===== src/rtl/mmio_port_responder.sv =====
// Memory-mapped I/O responder: PORT_OUT register, synchronized PORT_IN, rising-edge capture and IRQ.
// Optional compare timer (TMR_COUNT/TMR_CMP/TMR_CTRL) is built only when MMIO_TIMER_EN is defined.
module mmio_port_responder #(
  parameter logic [31:0] BASE_ADDR = 32'h1001_0040,
  parameter logic [31:0] OUT_RESET = 32'h0000_0000
) (
  input  logic        clk,
  input  logic        reset,
  input  logic [31:0] Address,
  input  logic [31:0] WriteData,
  input  logic        MemWrite,
  input  logic        MemRead,
  input  logic [7:0]  PortIn,
  output logic [31:0] ReadData,
  output logic        Selected,
  output logic [31:0] PortOut,
  output logic        Irq
);

  localparam logic [3:0] OFF_PORT_OUT = 4'h0;
  localparam logic [3:0] OFF_PORT_IN  = 4'h1;
  localparam logic [3:0] OFF_EDGE     = 4'h2;
  localparam logic [3:0] OFF_COUNT    = 4'h3;
  localparam logic [3:0] OFF_CMP      = 4'h4;
  localparam logic [3:0] OFF_CTRL     = 4'h5;

  logic [3:0]  offset;
  logic        wr_en;
  logic        unused_addr_lsb;
  logic [31:0] port_out_q, port_out_d;
  logic [7:0]  sync1_q, sync1_d;
  logic [7:0]  in_sync_q, in_sync_d;
  logic [7:0]  prev_q, prev_d;
  logic [7:0]  edge_stat_q, edge_stat_d;
  logic [7:0]  edge_w1c, rise;
  logic [31:0] tmr_count, tmr_cmp, tmr_ctrl;
  logic        tmr_flag;
  logic [31:0] rdata;

  // Full-word access only; byte-lane bits are deliberately ignored.
  assign unused_addr_lsb = ^Address[1:0];
  assign offset   = Address[5:2];
  assign Selected = (Address[31:6] == BASE_ADDR[31:6]);
  assign wr_en    = Selected && MemWrite;
  assign rise     = in_sync_q & ~prev_q;

  always_comb begin
    port_out_d = port_out_q;
    if (wr_en && (offset == OFF_PORT_OUT)) port_out_d = WriteData;
    sync1_d   = PortIn;
    in_sync_d = sync1_q;
    prev_d    = in_sync_q;
    edge_w1c  = (wr_en && (offset == OFF_EDGE)) ? WriteData[7:0] : 8'h00;
    // A new edge in the same cycle as its W1C is kept, so no event is lost.
    edge_stat_d = rise | (edge_stat_q & ~edge_w1c);
  end

  always_ff @(posedge clk or negedge reset) begin
    if (!reset) begin
      port_out_q  <= OUT_RESET;
      sync1_q     <= 8'h00;
      in_sync_q   <= 8'h00;
      prev_q      <= 8'h00;
      edge_stat_q <= 8'h00;
    end else begin
      port_out_q  <= port_out_d;
      sync1_q     <= sync1_d;
      in_sync_q   <= in_sync_d;
      prev_q      <= prev_d;
      edge_stat_q <= edge_stat_d;
    end
  end

`ifdef MMIO_TIMER_EN
  logic [31:0] count_q, count_d;
  logic [31:0] cmp_q, cmp_d;
  logic        en_q, en_d;
  logic        ar_q, ar_d;
  logic        flag_q, flag_d;
  logic        match;

  always_comb begin
    match   = en_q && (count_q == cmp_q);
    count_d = count_q;
    cmp_d   = cmp_q;
    en_d    = en_q;
    ar_d    = ar_q;
    flag_d  = flag_q;
    if (en_q) begin
      if (match) begin
        if (ar_q) count_d = 32'h0;
        else      en_d    = 1'b0;
      end else begin
        count_d = count_q + 32'h1;
      end
    end
    if (wr_en && (offset == OFF_CMP)) cmp_d = WriteData;
    // Software EN/AUTORELOAD override the hardware one-shot stop; hardware FLAG set overrides W1C.
    if (wr_en && (offset == OFF_CTRL)) begin
      en_d = WriteData[0];
      ar_d = WriteData[1];
      if (WriteData[2]) flag_d = 1'b0;
    end
    if (match) flag_d = 1'b1;
  end

  always_ff @(posedge clk or negedge reset) begin
    if (!reset) begin
      count_q <= 32'h0;
      cmp_q   <= 32'h0;
      en_q    <= 1'b0;
      ar_q    <= 1'b0;
      flag_q  <= 1'b0;
    end else begin
      count_q <= count_d;
      cmp_q   <= cmp_d;
      en_q    <= en_d;
      ar_q    <= ar_d;
      flag_q  <= flag_d;
    end
  end

  assign tmr_count = count_q;
  assign tmr_cmp   = cmp_q;
  assign tmr_ctrl  = {29'h0, flag_q, ar_q, en_q};
  assign tmr_flag  = flag_q;
`else
  assign tmr_count = 32'h0;
  assign tmr_cmp   = 32'h0;
  assign tmr_ctrl  = 32'h0;
  assign tmr_flag  = 1'b0;
`endif

  always_comb begin
    rdata = 32'h0;
    case (offset)
      OFF_PORT_OUT: rdata = port_out_q;
      OFF_PORT_IN:  rdata = {24'h0, in_sync_q};
      OFF_EDGE:     rdata = {24'h0, edge_stat_q};
      OFF_COUNT:    rdata = tmr_count;
      OFF_CMP:      rdata = tmr_cmp;
      OFF_CTRL:     rdata = tmr_ctrl;
      default:      rdata = 32'h0;
    endcase
  end

  assign ReadData = (Selected && MemRead) ? rdata : 32'h0;
  assign PortOut  = port_out_q;
  assign Irq      = (|edge_stat_q) | tmr_flag;

endmodule


===== config.mk =====
export PLATFORM = ihp-sg13g2
export DESIGN_NAME = mmio_port_responder
export DESIGN_NICKNAME = d
export VERILOG_FILES = /design/src/rtl/mmio_port_responder.sv
export SDC_FILE = /design/constraint.sdc
export NUM_CORES = 1
export LEC_CHECK = 0
export ABC_AREA = 1
export BUFFER_PORTS_ARGS = -buffer_cell sg13g2_buf_2
export CAP_MARGIN = 40
export CORE_MARGIN = 20
export CORE_UTILIZATION = 45
export CTS_BUF_LIST = sg13g2_buf_8
export CTS_CLUSTER_SIZE = 6
export DETAILED_ROUTE_END_ITERATION = 12
export HOLD_SLACK_MARGIN = 0.08
export PLACE_DENSITY = 0.75
export SYNTH_ARGS = -nofsm -noshare
export SYNTH_HDL_FRONTEND = slang
export SYNTH_SLANG_ARGS = --single-unit

===== constraint.sdc =====
create_clock -name clk -period 1.17 [get_ports clk]
set_input_delay 0.117 -clock clk [delete_from_list [all_inputs] [get_ports clk]]
set_output_delay 0.117 -clock clk [all_outputs]
set_load 0.01 [all_outputs]

-- After elaboration in Yosys (flattened, before gate mapping)
Cells that the tools add are included.
- flip-flop bits (word level): 64
- bits in latches: 0
- bits in writable memories: 0
- ROM bits: 0
- bits of input ports: 76
- output and inout port bits: 66
- word-level logic and storage cells: 22
- memories: 0
- add/sub/neg operators: 0
- multiply operators: 0
- div/mod/pow operators: 0
- magnitude comparators: 0
- equal/unequal tests: 3
- shift operators: 0
- multiplexer cells: 3
- bitwise gates (word level): 5
- reductions and logical operators: 6
- operator list (cell ; number):
    32-bit one-hot mux with 3 select lines ; 1
    32-bit 2-to-1 mux ; 1
    26-bit by 23-bit equality test with 1-bit output (second input constant) ; 1
    8-bit bitwise AND ; 2
    8-bit inverter ; 2
    8-bit 2-to-1 mux ; 1
    8-bit bitwise OR ; 1
    8-bit OR reduction ; 1
    4-bit by 1-bit equality test with 1-bit output (second input constant) ; 1
    4-bit by 2-bit equality test with 1-bit output (second input constant) ; 1
    1-bit logical AND ; 4
    4-bit zero test ; 1

-- Depth between registers and ports, before layout
Gate-level depths: netlist of run 1.
- word-level depth: 7
- mapped depth: 11
- mapped depth without buffers: 9

-- Worst setup path after synthesis of run 1
Ideal clock, no wire load.
- path type: in2reg
- start point: input port Address[6]
- end point: register port_out_q[23] (netlist: PortOut[23])
- library setup time: 0.121 ns
- arrival time: 0.905 ns
- data required time: 1.049 ns
- slack: 0.144 ns
- stages on the path: 10
- buffers on the path: 2
- cells stage by stage: inv_1 > nor2_2 > nor2b_2 > nand2_2 > nor3_2 > nand2_2 > buf_8 > buf_16 > nor2_2 > a21oi_2
- cells in the longest elaborated chain, start to end: 3
- RTL lines (element ; RTL line ; RTL):
    from (decl) ; 9 ; input logic [31:0] Address,
    26-bit by 23-bit equality test with 1-bit output ; 43 ; assign Selected = (Address[31:6] == BASE_ADDR[31:6]);
    1-bit logical AND ; 44 ; assign wr_en = Selected && MemWrite;
    1-bit logical AND ; 49 ; if (wr_en && (offset == OFF_PORT_OUT)) port_out_d = WriteData;
    to (signal assigned) ; 66 ; port_out_q <= port_out_d;
    to (decl) ; 30 ; logic [31:0] port_out_q, port_out_d;
No other way between the ends.
A chain may end at the register's enable or synchronous reset.

-- Worst setup path in the final report of run 1
- start point: input port Address[21]
- end point: output port ReadData[20]
- cells in the longest elaborated chain, start to end: 3
- RTL lines (element ; RTL line ; RTL):
    26-bit by 23-bit equality test with 1-bit output ; 43 ;
    1-bit logical AND ; 147 ; assign ReadData = (Selected && MemRead) ? rdata : 32'h0;
    32-bit 2-to-1 mux ; 147 ;
    to (decl) ; 14 ; output logic [31:0] ReadData,
No other way between the ends.

==> results of run 1 <==
## routing by layer
layer	global-route usage [%]	routed length, um	vias to the layer above
Metal4	0	166	0
Metal2	20.3	7800	1211
Metal5	0	0	-
Metal1	-	-	1512
Metal3	12.1	5810	40
## power groups by stage
| stage | logic (mW) | registers, mW | clock network (mW) |
|---|---|---|---|
| 6_report | 0.282 | 2.78 | 1.64 |
| 5_1_grt | 0.300 | 2.78 | 1.75 |
| 4_1_cts | 0.264 | 2.78 | 1.67 |
| 3_5_place_dp | 0.189 | 2.80 | 0 |
| 3_3_place_gp | 0.183 | 2.80 | 0 |
| 2_1_floorplan | 0.0397 | 2.80 | 0 |
## cell usage in the layout (no fill, tap or decap), types with 3 or more instances in the layout
cell type	instances
a21oi_2	32
nor3_2	24
a21oi_1	6
nor4_1	5
dfrbpq_1	64
nor2_2	37
buf_16	3
buf_2	150
buf_8	22
nor4_2	3
nand3_1	10
nand2b_1	8
nor2_1	13
nand2_2	6
a22oi_1	6
inv_1	36
dlygate4sd3_1	37
buf_1	24
buf_4	4
nand2_1	36
## cells by family (layout without fill, tap and decap cells)
family,count (synthesis),count (layout),synth area share [%]
and+or+nand+nor,150,150,24.6
DFF,64,64,55.2
AOI/OAI and AO/OA,44,44,10.3
buffers and inverters,52,279,9.91
## final timing paths
check | startpoint | endpoint | slack [ns] | cells after the start
worst max-delay path | Address[21] | ReadData[20] | 0.01 | 9
worst min-delay path | WriteData[0] | PortOut[0] | 0.09 | 3
worst max register to register | PortOut[10] | PortOut[10] | 0.71 | 2
worst min register to register | in_sync_d[1] | in_sync_q[1] | 0.19 | 0
max in group asynchronous | reset | PortOut[1] | 0.65 | 3
min in group asynchronous | reset | PortOut[26] | 0.16 | 1
## layout make-up
class / count / area share [%]
inverters: 39 / 2.73
flip-flops and latches: 64 / 37.4
repair buffers: 223 / 29.3
multi-input cells: 194 / 25.8
clock buffers: 17 / 4.79
## tightest hold or removal path: stages
cell	delay, ns
buf_2	0.06
nor2_1	0.04
a21oi_2	0.03
## state kept, by name, summed over array words and instances (netlist names)
register	flops
PortOut	32
in_sync_q	8
prev_q	8
in_sync_d	8
edge_stat_q	8
## timing repair
action                                  in CTS  in global routing
hold endpoints to repair                    35                  2
endpoints found under the setup margin      29                 30
resized for setup                            6                 30
setup buffers                                0                  2
hold buffers                                35                  2
pin swaps                                    1                  3
==> flow_summary_export.csv, run 1 <==
group,metric,value,unit
logic_synthesis,ys_types,25,
place,io_buffers,139,
power,total_power,4.70,mW
sta,slew_viol_final,0,
final_layout,final_layout_size_suffix_gt1_share,53.1,%
logic_synthesis,netlist_top_cells_area,"dfrbpq_1 (55%), a21oi_2 (8.2%), nor2_2 (6.9%)",
sta,worst_pin_slew,0.265,ns
final_layout,nFillCells,585,
final_layout,postLayoutCoreUtil,68.3,%
logic_synthesis,syn_avg_cell_area,18.3,um^2
worst_setup_path,crit_arrival,1.04,ns
worst_setup_path,worstSetupPathType,"input pin to output pin",
place,dp_slack,-0.106,ns
logic_synthesis,yosysMostFrequentCell,"dfrbpq_1",
clock_tree,htreeDepth,4,
logic_synthesis,synth_common_cells,"dfrbpq_1 (64), inv_1 (38), nand2_1 (36), nor2_2 (36), a21oi_2 (32)",
clock_tree,clkSinkCount,64,
run_status,outcome,"finished, violations left",
sta,worst_hold_slack,0.0931,ns
floorplanning,die_x,152,um
floorplanning,num_rows,29,
grt,grt_max_degree,17,
floorplanning,dieArea,23200,um^2
final_layout,layout.nets,615,
worst_setup_path,critical_path.max_fanout,6,
final_layout,n_antenna_cell,0,
power,pwr-share-comb,6.0,%
final_layout,multi_input_area,2160,um^2
place,placed_area,7050,um^2
worst_setup_path,crit_chain,"buf_2 -> nor4_1 -> nand3b_1 -> nor2_2 -> nand2_2 -> buf_8 -> buf_16 -> nor3_2 -> buf_2",
logic_synthesis,synth_cells,310,
logic_synthesis,synth_nets,386,
sta,fmax,863,MHz
power,p_int,4.00,mW
clock_tree,ctsRootBufferMaster,"buf_8",
logic_synthesis,synth.top_cell.area_share,55.2,%
place,place_inst,481,
logic_synthesis,synth.largest_area_cell,"dfrbpq_1",
sta,fin_ws,0.0119,ns
sta,fin_crit,1.16,ns
logic_synthesis,ys.flop_type,"dfrbpq_1",
final_layout,ff_latch_area,3140,um^2
floorplanning,ioPinCount,142,
grt,grt_pass1_vias,2959,
grt,antenna_found_initial,0,
final_layout,fin_area,8380,um^2
final_layout,area_growth,47.6,%
route,via_per_inst,5.15,
power,pwr-share-seq,59.2,%
sta,skew,0.00211,ns
power,ir_worst_vdd,11.2,mV
grt,grt-ovfl-total,0,
clock_tree,clk_path_buf_depth,2,
clock_tree,cts.clk_slew.worst_paths,0.03,ns
clock_tree,clk_latency,0.22,ns
route,finalWirelength,13800,um
floorplanning,taps,0,
route,dr.pass1.iters,4,
worst_setup_path,slowest_stage,"nor4_1",
power,powerDensity,561,nW/um^2
logic_synthesis,ys_seq_elements,64,
grt,grt_usage,7.86,%
sta,fin_crit_sh,99.0,%
place,dpl.hpwl,10600,um
worst_setup_path,worstPathRequired,1.05,ns
run_status,violations,"max-fanout violations",
floorplanning,die_h,152,um
worst_setup_path,path_delay_family,"simple AND/OR/NAND/NOR gates",
floorplanning,core,12300,um^2
worst_setup_path,path_common_cell,"buf_2",
logic_synthesis,yosysSeqAreaShare,55.2,%
worst_setup_path,critPathMaxStageDelay,0.17,ns
power,p_sw,0.704,mW
floorplanning,start_util,46.3,%
final_layout,finalNonFillerCells,537,
place,gp_congestion,0.633,
route,vias,2763,
route,routedWlPerCell,25.7,um
route,final_antenna_net_count,0,
clock_tree,cts_tree,"built",
worst_setup_path,cp-end-kind,"output pin",
sta,slew_headroom,89.4,%
sta,rsz0062_at_grt,"true",
worst_setup_path,cp_num_buf_inv,4,
logic_synthesis,ys.warnings.count,1,
sta,fin_setup_tns,0,ns
sta,setup_violations,0,
power,switching_share,15.0,%
route,drc,0,
route,drt_iter0_drc,122,
power,p_clk_share,34.8,%
job,cap_violations,0,
worst_setup_path,crit_path_start_kind,"input pin",
clock_tree,cts_buffers,17,
logic_synthesis,syn_area,5680,um^2
power,p_leak,316,nW
sta,hold_viol,0,
grt,grt_pass1_wl,20300,um
sta,drv_fanout,1,
hold_path,min_path_type,"input pin to flop",
Note: power is estimated with default switching activity, not from simulation.
==> run 2, diff against run 1 <==
- BUFFER_PORTS_ARGS: -buffer_cell sg13g2_buf_2 -> default
- DONT_BUFFER_PORTS: default -> 1
- PLACE_DENSITY: 0.75 -> default
==> run 2 against run 1 <==
Compared with the run above: the run still ends with max-fanout violations unresolved; flip-flop and latch count unchanged; sequential share of layout area rose by 6.3 points; die area did not move; utilization shrank 9.8 points; clock power hardly changed; count of clock-buffer cells in the layout did not move; critical path depth grew 1; cell area is 14% lower; critical endpoint is now ReadData[23]; first-iteration DRC count up 20%; sequential power about the same; combinational power shrank 46%.
==> flow_summary_export.csv, run 2 (synthesized netlist as in run 1, its figures left out) <==
group,metric,value,unit
clock_tree,cts_buffers,17,
floorplanning,taps,0,
sta,fin_setup_tns,0,ns
clock_tree,ctsRootBufferMaster,"buf_8",
worst_setup_path,critical_path.max_fanout,7,
route,dr.pass1.iters,4,
grt,antenna_found_initial,0,
route,dr_wl_metal3,5260,um
clock_tree,clkSinkCount,64,
place,gp_congestion,0.619,
route,finalWirelength,12700,um
grt,grt_pass1_wl,18700,um
route,drt_iter0_drc,146,
grt,grt_max_degree,65,
final_layout,layout_commonest_cell,"dfrbpq_1",
route,wl_metal4,137,um
worst_setup_path,critPathMaxStageDelay,0.17,ns
sta,slew_headroom,88.2,%
power,total_power,4.58,mW
worst_setup_path,crit_path_start_kind,"input pin",
final_layout,postLayoutCoreUtil,58.5,%
worst_setup_path,cp-end-kind,"output pin",
power,p_leak,379,nW
job,cap_violations,0,
clock_tree,clk_path_buf_depth,2,
final_layout,layout.nets,492,
clock_tree,clk_latency,0.22,ns
sta,fin_crit_sh,97.9,%
run_status,violations,"max-fanout violations",
hold_path,min_path_type,"input pin to async pin",
final_layout,finalNonFillerCells,414,
sta,fin_crit,1.15,ns
final_layout,layout_common_cells,"dfrbpq_1 (64), dlygate4sd3_1 (41), nor2_2 (39)",
sta,drv_fanout,1,
floorplanning,start_util,46.3,%
grt,grt-ovfl-total,0,
clock_tree,cts.clk_slew.worst_paths,0.03,ns
sta,rsz0062_at_grt,"true",
final_layout,largest_reg_flops,32,
grt,grt_usage,7.34,%
final_layout,area_growth,26.4,%
clock_tree,cts_tree,"built",
sta,fin_ws,0.0241,ns
power,powerDensity,639,nW/um^2
route,vias,2374,
route,drc,0,
run_status,outcome,"finished, violations left",
sta,slew_viol_final,0,
worst_setup_path,path_common_cell,"nand2_2",
worst_setup_path,path_delay_family,"simple AND/OR/NAND/NOR gates",
floorplanning,core,12300,um^2
sta,fmax,873,MHz
grt,grt_pass1_vias,2463,
floorplanning,die_x,152,um
place,io_buffers,0,
place,place_inst,353,
power,ir_worst_vdd,5.37,mV
place,dpl.hpwl,9240,um
route,wl_metal2,7270,um
floorplanning,ioPinCount,142,
route,routedWlPerCell,30.6,um
worst_setup_path,crit_arrival,1.03,ns
route,via_per_inst,5.73,
floorplanning,dieArea,23200,um^2
floorplanning,die_h,152,um
place,dp_slack,-0.0559,ns
worst_setup_path,cp_num_buf_inv,3,
worst_setup_path,worstSetupPathType,"input pin to output pin",
route,final_antenna_net_count,0,
worst_setup_path,crit_chain,"nor2_2 -> nand2_2 -> nor4_2 -> nand2_2 -> nor2_2 -> nand2_2 -> buf_8 -> buf_4 -> nor3_1 -> buf_2",
sta,setup_violations,0,
sta,worst_pin_slew,0.296,ns
worst_setup_path,worstPathRequired,1.05,ns
clock_tree,htreeDepth,4,
worst_setup_path,slowest_stage,"nor4_2",
sta,skew,0.00201,ns
final_layout,n_antenna_cell,0,
sta,hold_viol,0,
floorplanning,num_rows,29,
worst_setup_path,r2r_slack,0.68,ns
final_layout,final_layout_size_suffix_gt1_share,37.9,%
==> run 2: cell types whose count changed in the layout (fill, tap and decap cells not counted), sizes merged <==
cell | previous run | this run
dlygate4sd3 | 37 | 41
buf | 203 | 76
==> run 2: path summary, 6_finish.rpt <==
check | start | depth (start not counted) | end
max | Address[12] | 10 | ReadData[23]
min | reset | 0 | PortOut[18]
max reg2reg | PortOut[21] | 2 | PortOut[21]
min reg2reg | in_sync_d[2] | 0 | in_sync_q[2]
max in group asynchronous | reset | 1 | in_sync_d[6]
min in group clk | Address[5] | 4 | edge_stat_q[2]
==> run 2: timing repair <==
item | in CTS | in global routing
endpoints found under the setup margin | 25 | 32
endpoints found under the hold margin | 112 | 6
setup buffers | 1 | 2
hold buffers | 40 | 1
gates resized for setup | 2 | 23
pin swaps | 2 | 5
==> run 2: final cells by class <==
class,count,area (um^2)
fillers,627,5090
flip-flops and latches,64,3140
multi-input cells,194,2100
repair buffers,100,1320
clock buffers,17,401
inverters,39,214
==> run 2: power breakdown <==
group / internal [mW] / switching, mW / total [mW]
clock: 1.05 / 0.595 / 1.65
sequential: 2.78 / 0.00869 / 2.78
combinational: 0.0995 / 0.0512 / 0.151
total: 3.93 / 0.654 / 4.58
==> run 2: stage by stage <==
stage | instance area, um^2 | hold slack [ns]
global placement | 5860 | 0.149
finish | 7170 | 0.00489
CTS | 6940 | 0.00772
detailed placement | 5860 | 0.149
floorplan | 5680 | 0.149
global route | 7170 | 0.00185
==> run 2: layer usage <==
metal,vias up,track usage [%],share of wire [%]
Metal2,1084,19.7,57
Metal3,26,10.7,42
Metal4,0,0,1.1
Metal5,-,0,0
Metal1,1264,-,-
==> run 3, diff against run 2 <==
- RECOVER_POWER: default -> 100
==> run 3 against run 2 <==
Compared with the run above: clock skew barely moved; global-route usage did not move; routed wire length barely moved; the flow still finishes with violations (max-fanout violations); critical path type unchanged.
==> flow_summary_export.csv, run 3 (synthesized netlist as in run 1, its figures left out) <==
group,metric,value,unit
floorplanning,die_x,152,um
worst_setup_path,worstSetupPathType,"input pin to output pin",
worst_setup_path,path_delay_family,"simple AND/OR/NAND/NOR gates",
place,dp_slack,-0.0559,ns
floorplanning,ioPinCount,142,
worst_setup_path,r2r-start,"PortOut[21]",
sta,worst_hold_slack,0.00195,ns
worst_setup_path,crit_path_start_kind,"input pin",
final_layout,area_growth,25.9,%
sta,rsz0062_at_grt,"true",
power,powerDensity,642,nW/um^2
worst_setup_path,path_common_cell,"nand2_2",
sta,hold_viol,0,
power,p_leak,380,nW
floorplanning,num_rows,29,
power,pwr-share-seq,60.7,%
power,ir_worst_vdd,5.37,mV
final_layout,postLayoutCoreUtil,58.3,%
power,switching_share,14.3,%
sta,worst_pin_slew,0.300,ns
sta,setup_violations,0,
grt,grt_max_degree,65,
final_layout,finalNonFillerCells,414,
clock_tree,ctsRootBufferMaster,"buf_8",
route,final_antenna_net_count,0,
grt,grt_usage,7.34,%
final_layout,largest_reg_flops,32,
power,pwr-share-comb,3.3,%
power,p_sw,0.656,mW
clock_tree,htreeDepth,4,
place,place_inst,353,
sta,fmax,872,MHz
grt,grt_pass1_wl,18700,um
grt,grt_pass1_vias,2463,
worst_setup_path,critPathMaxStageDelay,0.17,ns
clock_tree,clkSinkCount,64,
worst_setup_path,critical_path.max_fanout,7,
final_layout,final_layout_size_suffix_gt1_share,36.7,%
worst_setup_path,worstPathRequired,1.05,ns
place,gp_congestion,0.619,
worst_setup_path,cp-end-kind,"output pin",
sta,fin_crit,1.15,ns
floorplanning,dieArea,23200,um^2
final_layout,layout_commonest_cell,"dfrbpq_1",
clock_tree,clk_latency,0.22,ns
power,p_clk_share,36.0,%
sta,fin_crit_sh,98.1,%
run_status,outcome,"finished, violations left",
route,via_per_inst,5.72,
sta,fin_ws,0.0226,ns
route,dr.pass1.iters,4,
clock_tree,cts.clk_slew.worst_paths,0.03,ns
route,drc,0,
sta,slew_headroom,88.0,%
final_layout,fin_area,7140,um^2
final_layout,layout_common_cells,"dfrbpq_1 (64), dlygate4sd3_1 (41), nor2_2 (38), inv_1 (38), nand2_1 (35)",
floorplanning,taps,0,
worst_setup_path,crit_start,"Address[12]",
clock_tree,cts_tree,"built",
floorplanning,core,12300,um^2
power,total_power,4.58,mW
grt,grt-ovfl-total,0,
final_layout,layout.nets,492,
job,cap_violations,0,
run_status,violations,"max-fanout violations",
sta,skew,0.00227,ns
route,finalWirelength,12700,um
power,p_int,3.93,mW
worst_setup_path,crit_chain,"nor2_2 -> nand2_2 -> nor4_2 -> nand2_2 -> nor2_2 -> nand2_2 -> buf_8 -> buf_4 -> nor3_1 -> buf_2",
grt,antenna_found_initial,0,
sta,drv_fanout,1,
route,drt_iter0_drc,120,
sta,fin_setup_tns,0,ns
floorplanning,die_h,152,um
place,placed_area,5860,um^2
place,dpl.hpwl,9240,um
worst_setup_path,slowest_stage,"nor4_2",
clock_tree,cts_buffers,17,
worst_setup_path,crit_arrival,1.03,ns
clock_tree,clk_path_buf_depth,2,
hold_path,min_path_type,"input pin to async pin",
floorplanning,start_util,46.3,%
route,vias,2370,
sta,slew_viol_final,0,
place,io_buffers,0,
final_layout,n_antenna_cell,0,
worst_setup_path,cp_num_buf_inv,3,
route,routedWlPerCell,30.6,um
==> run 3: cell count changes in the layout (fill, tap and decap cells not counted) <==
cell     delta
nor2_2      -1
nand2_1     +1
nand2_2     -1
buf_1       +3
buf_4       -3
nor2_1      +1
==> run 3: path summary, 6_finish.rpt <==
path	slack (ns)	cells after the start	endpoint
setup reg to reg	0.68	2	PortOut[21]
min in group clk	0.16	4	edge_stat_q[2]
hold reg to reg	0.19	0	in_sync_q[2]
hold / removal	0.002	0	PortOut[13]
setup / recovery	0.02	10	ReadData[23]
max in group asynchronous	0.63	1	in_sync_d[6]
==> run 3: per-layer routing <==
metal / global-route usage [%] / vias up / wire length (um)
Metal1: - / 1262 / -
Metal2: 19.7 / 1080 / 7260
Metal3: 10.7 / 28 / 5290
Metal4: 0 / 0 / 114
Metal5: 0 / - / 0
==> run 3: power groups by stage <==
stage / sequential, mW / clock [mW] / combinational (mW)
3_3_place_gp: 2.80 / 0 / 0.0490
2_1_floorplan: 2.80 / 0 / 0.0397
3_5_place_dp: 2.80 / 0 / 0.0500
4_1_cts: 2.78 / 1.69 / 0.143
5_1_grt: 2.78 / 1.77 / 0.160
6_report: 2.78 / 1.65 / 0.150
==> run 3: worst reg2reg max path, delay by kind of cell (launching register included) <==
kind	cells	stage delay (ns)
flip-flops	1	0.21
buffers and inverters	1	0.08
AO/OA/AOI/OAI	1	0.08
==> run 3: layout make-up <==
| cell class | count | area (um^2) |
|---|---|---|
| fillers | 632 | 5120 |
| multi-input cells | 194 | 2090 |
| clock buffers | 17 | 401 |
| inverters | 39 | 214 |
| repair buffers | 100 | 1300 |
| flip-flops and latches | 64 | 3140 |
==> run 3: timing repair <==
action                                 4_1_cts  5_1_grt
endpoints found under the hold margin      112        6
setup buffers                                1        2
pin swaps                                    2        5
hold buffers                                40        1
setup endpoints to repair                   25       32
gates resized for setup                      2       23
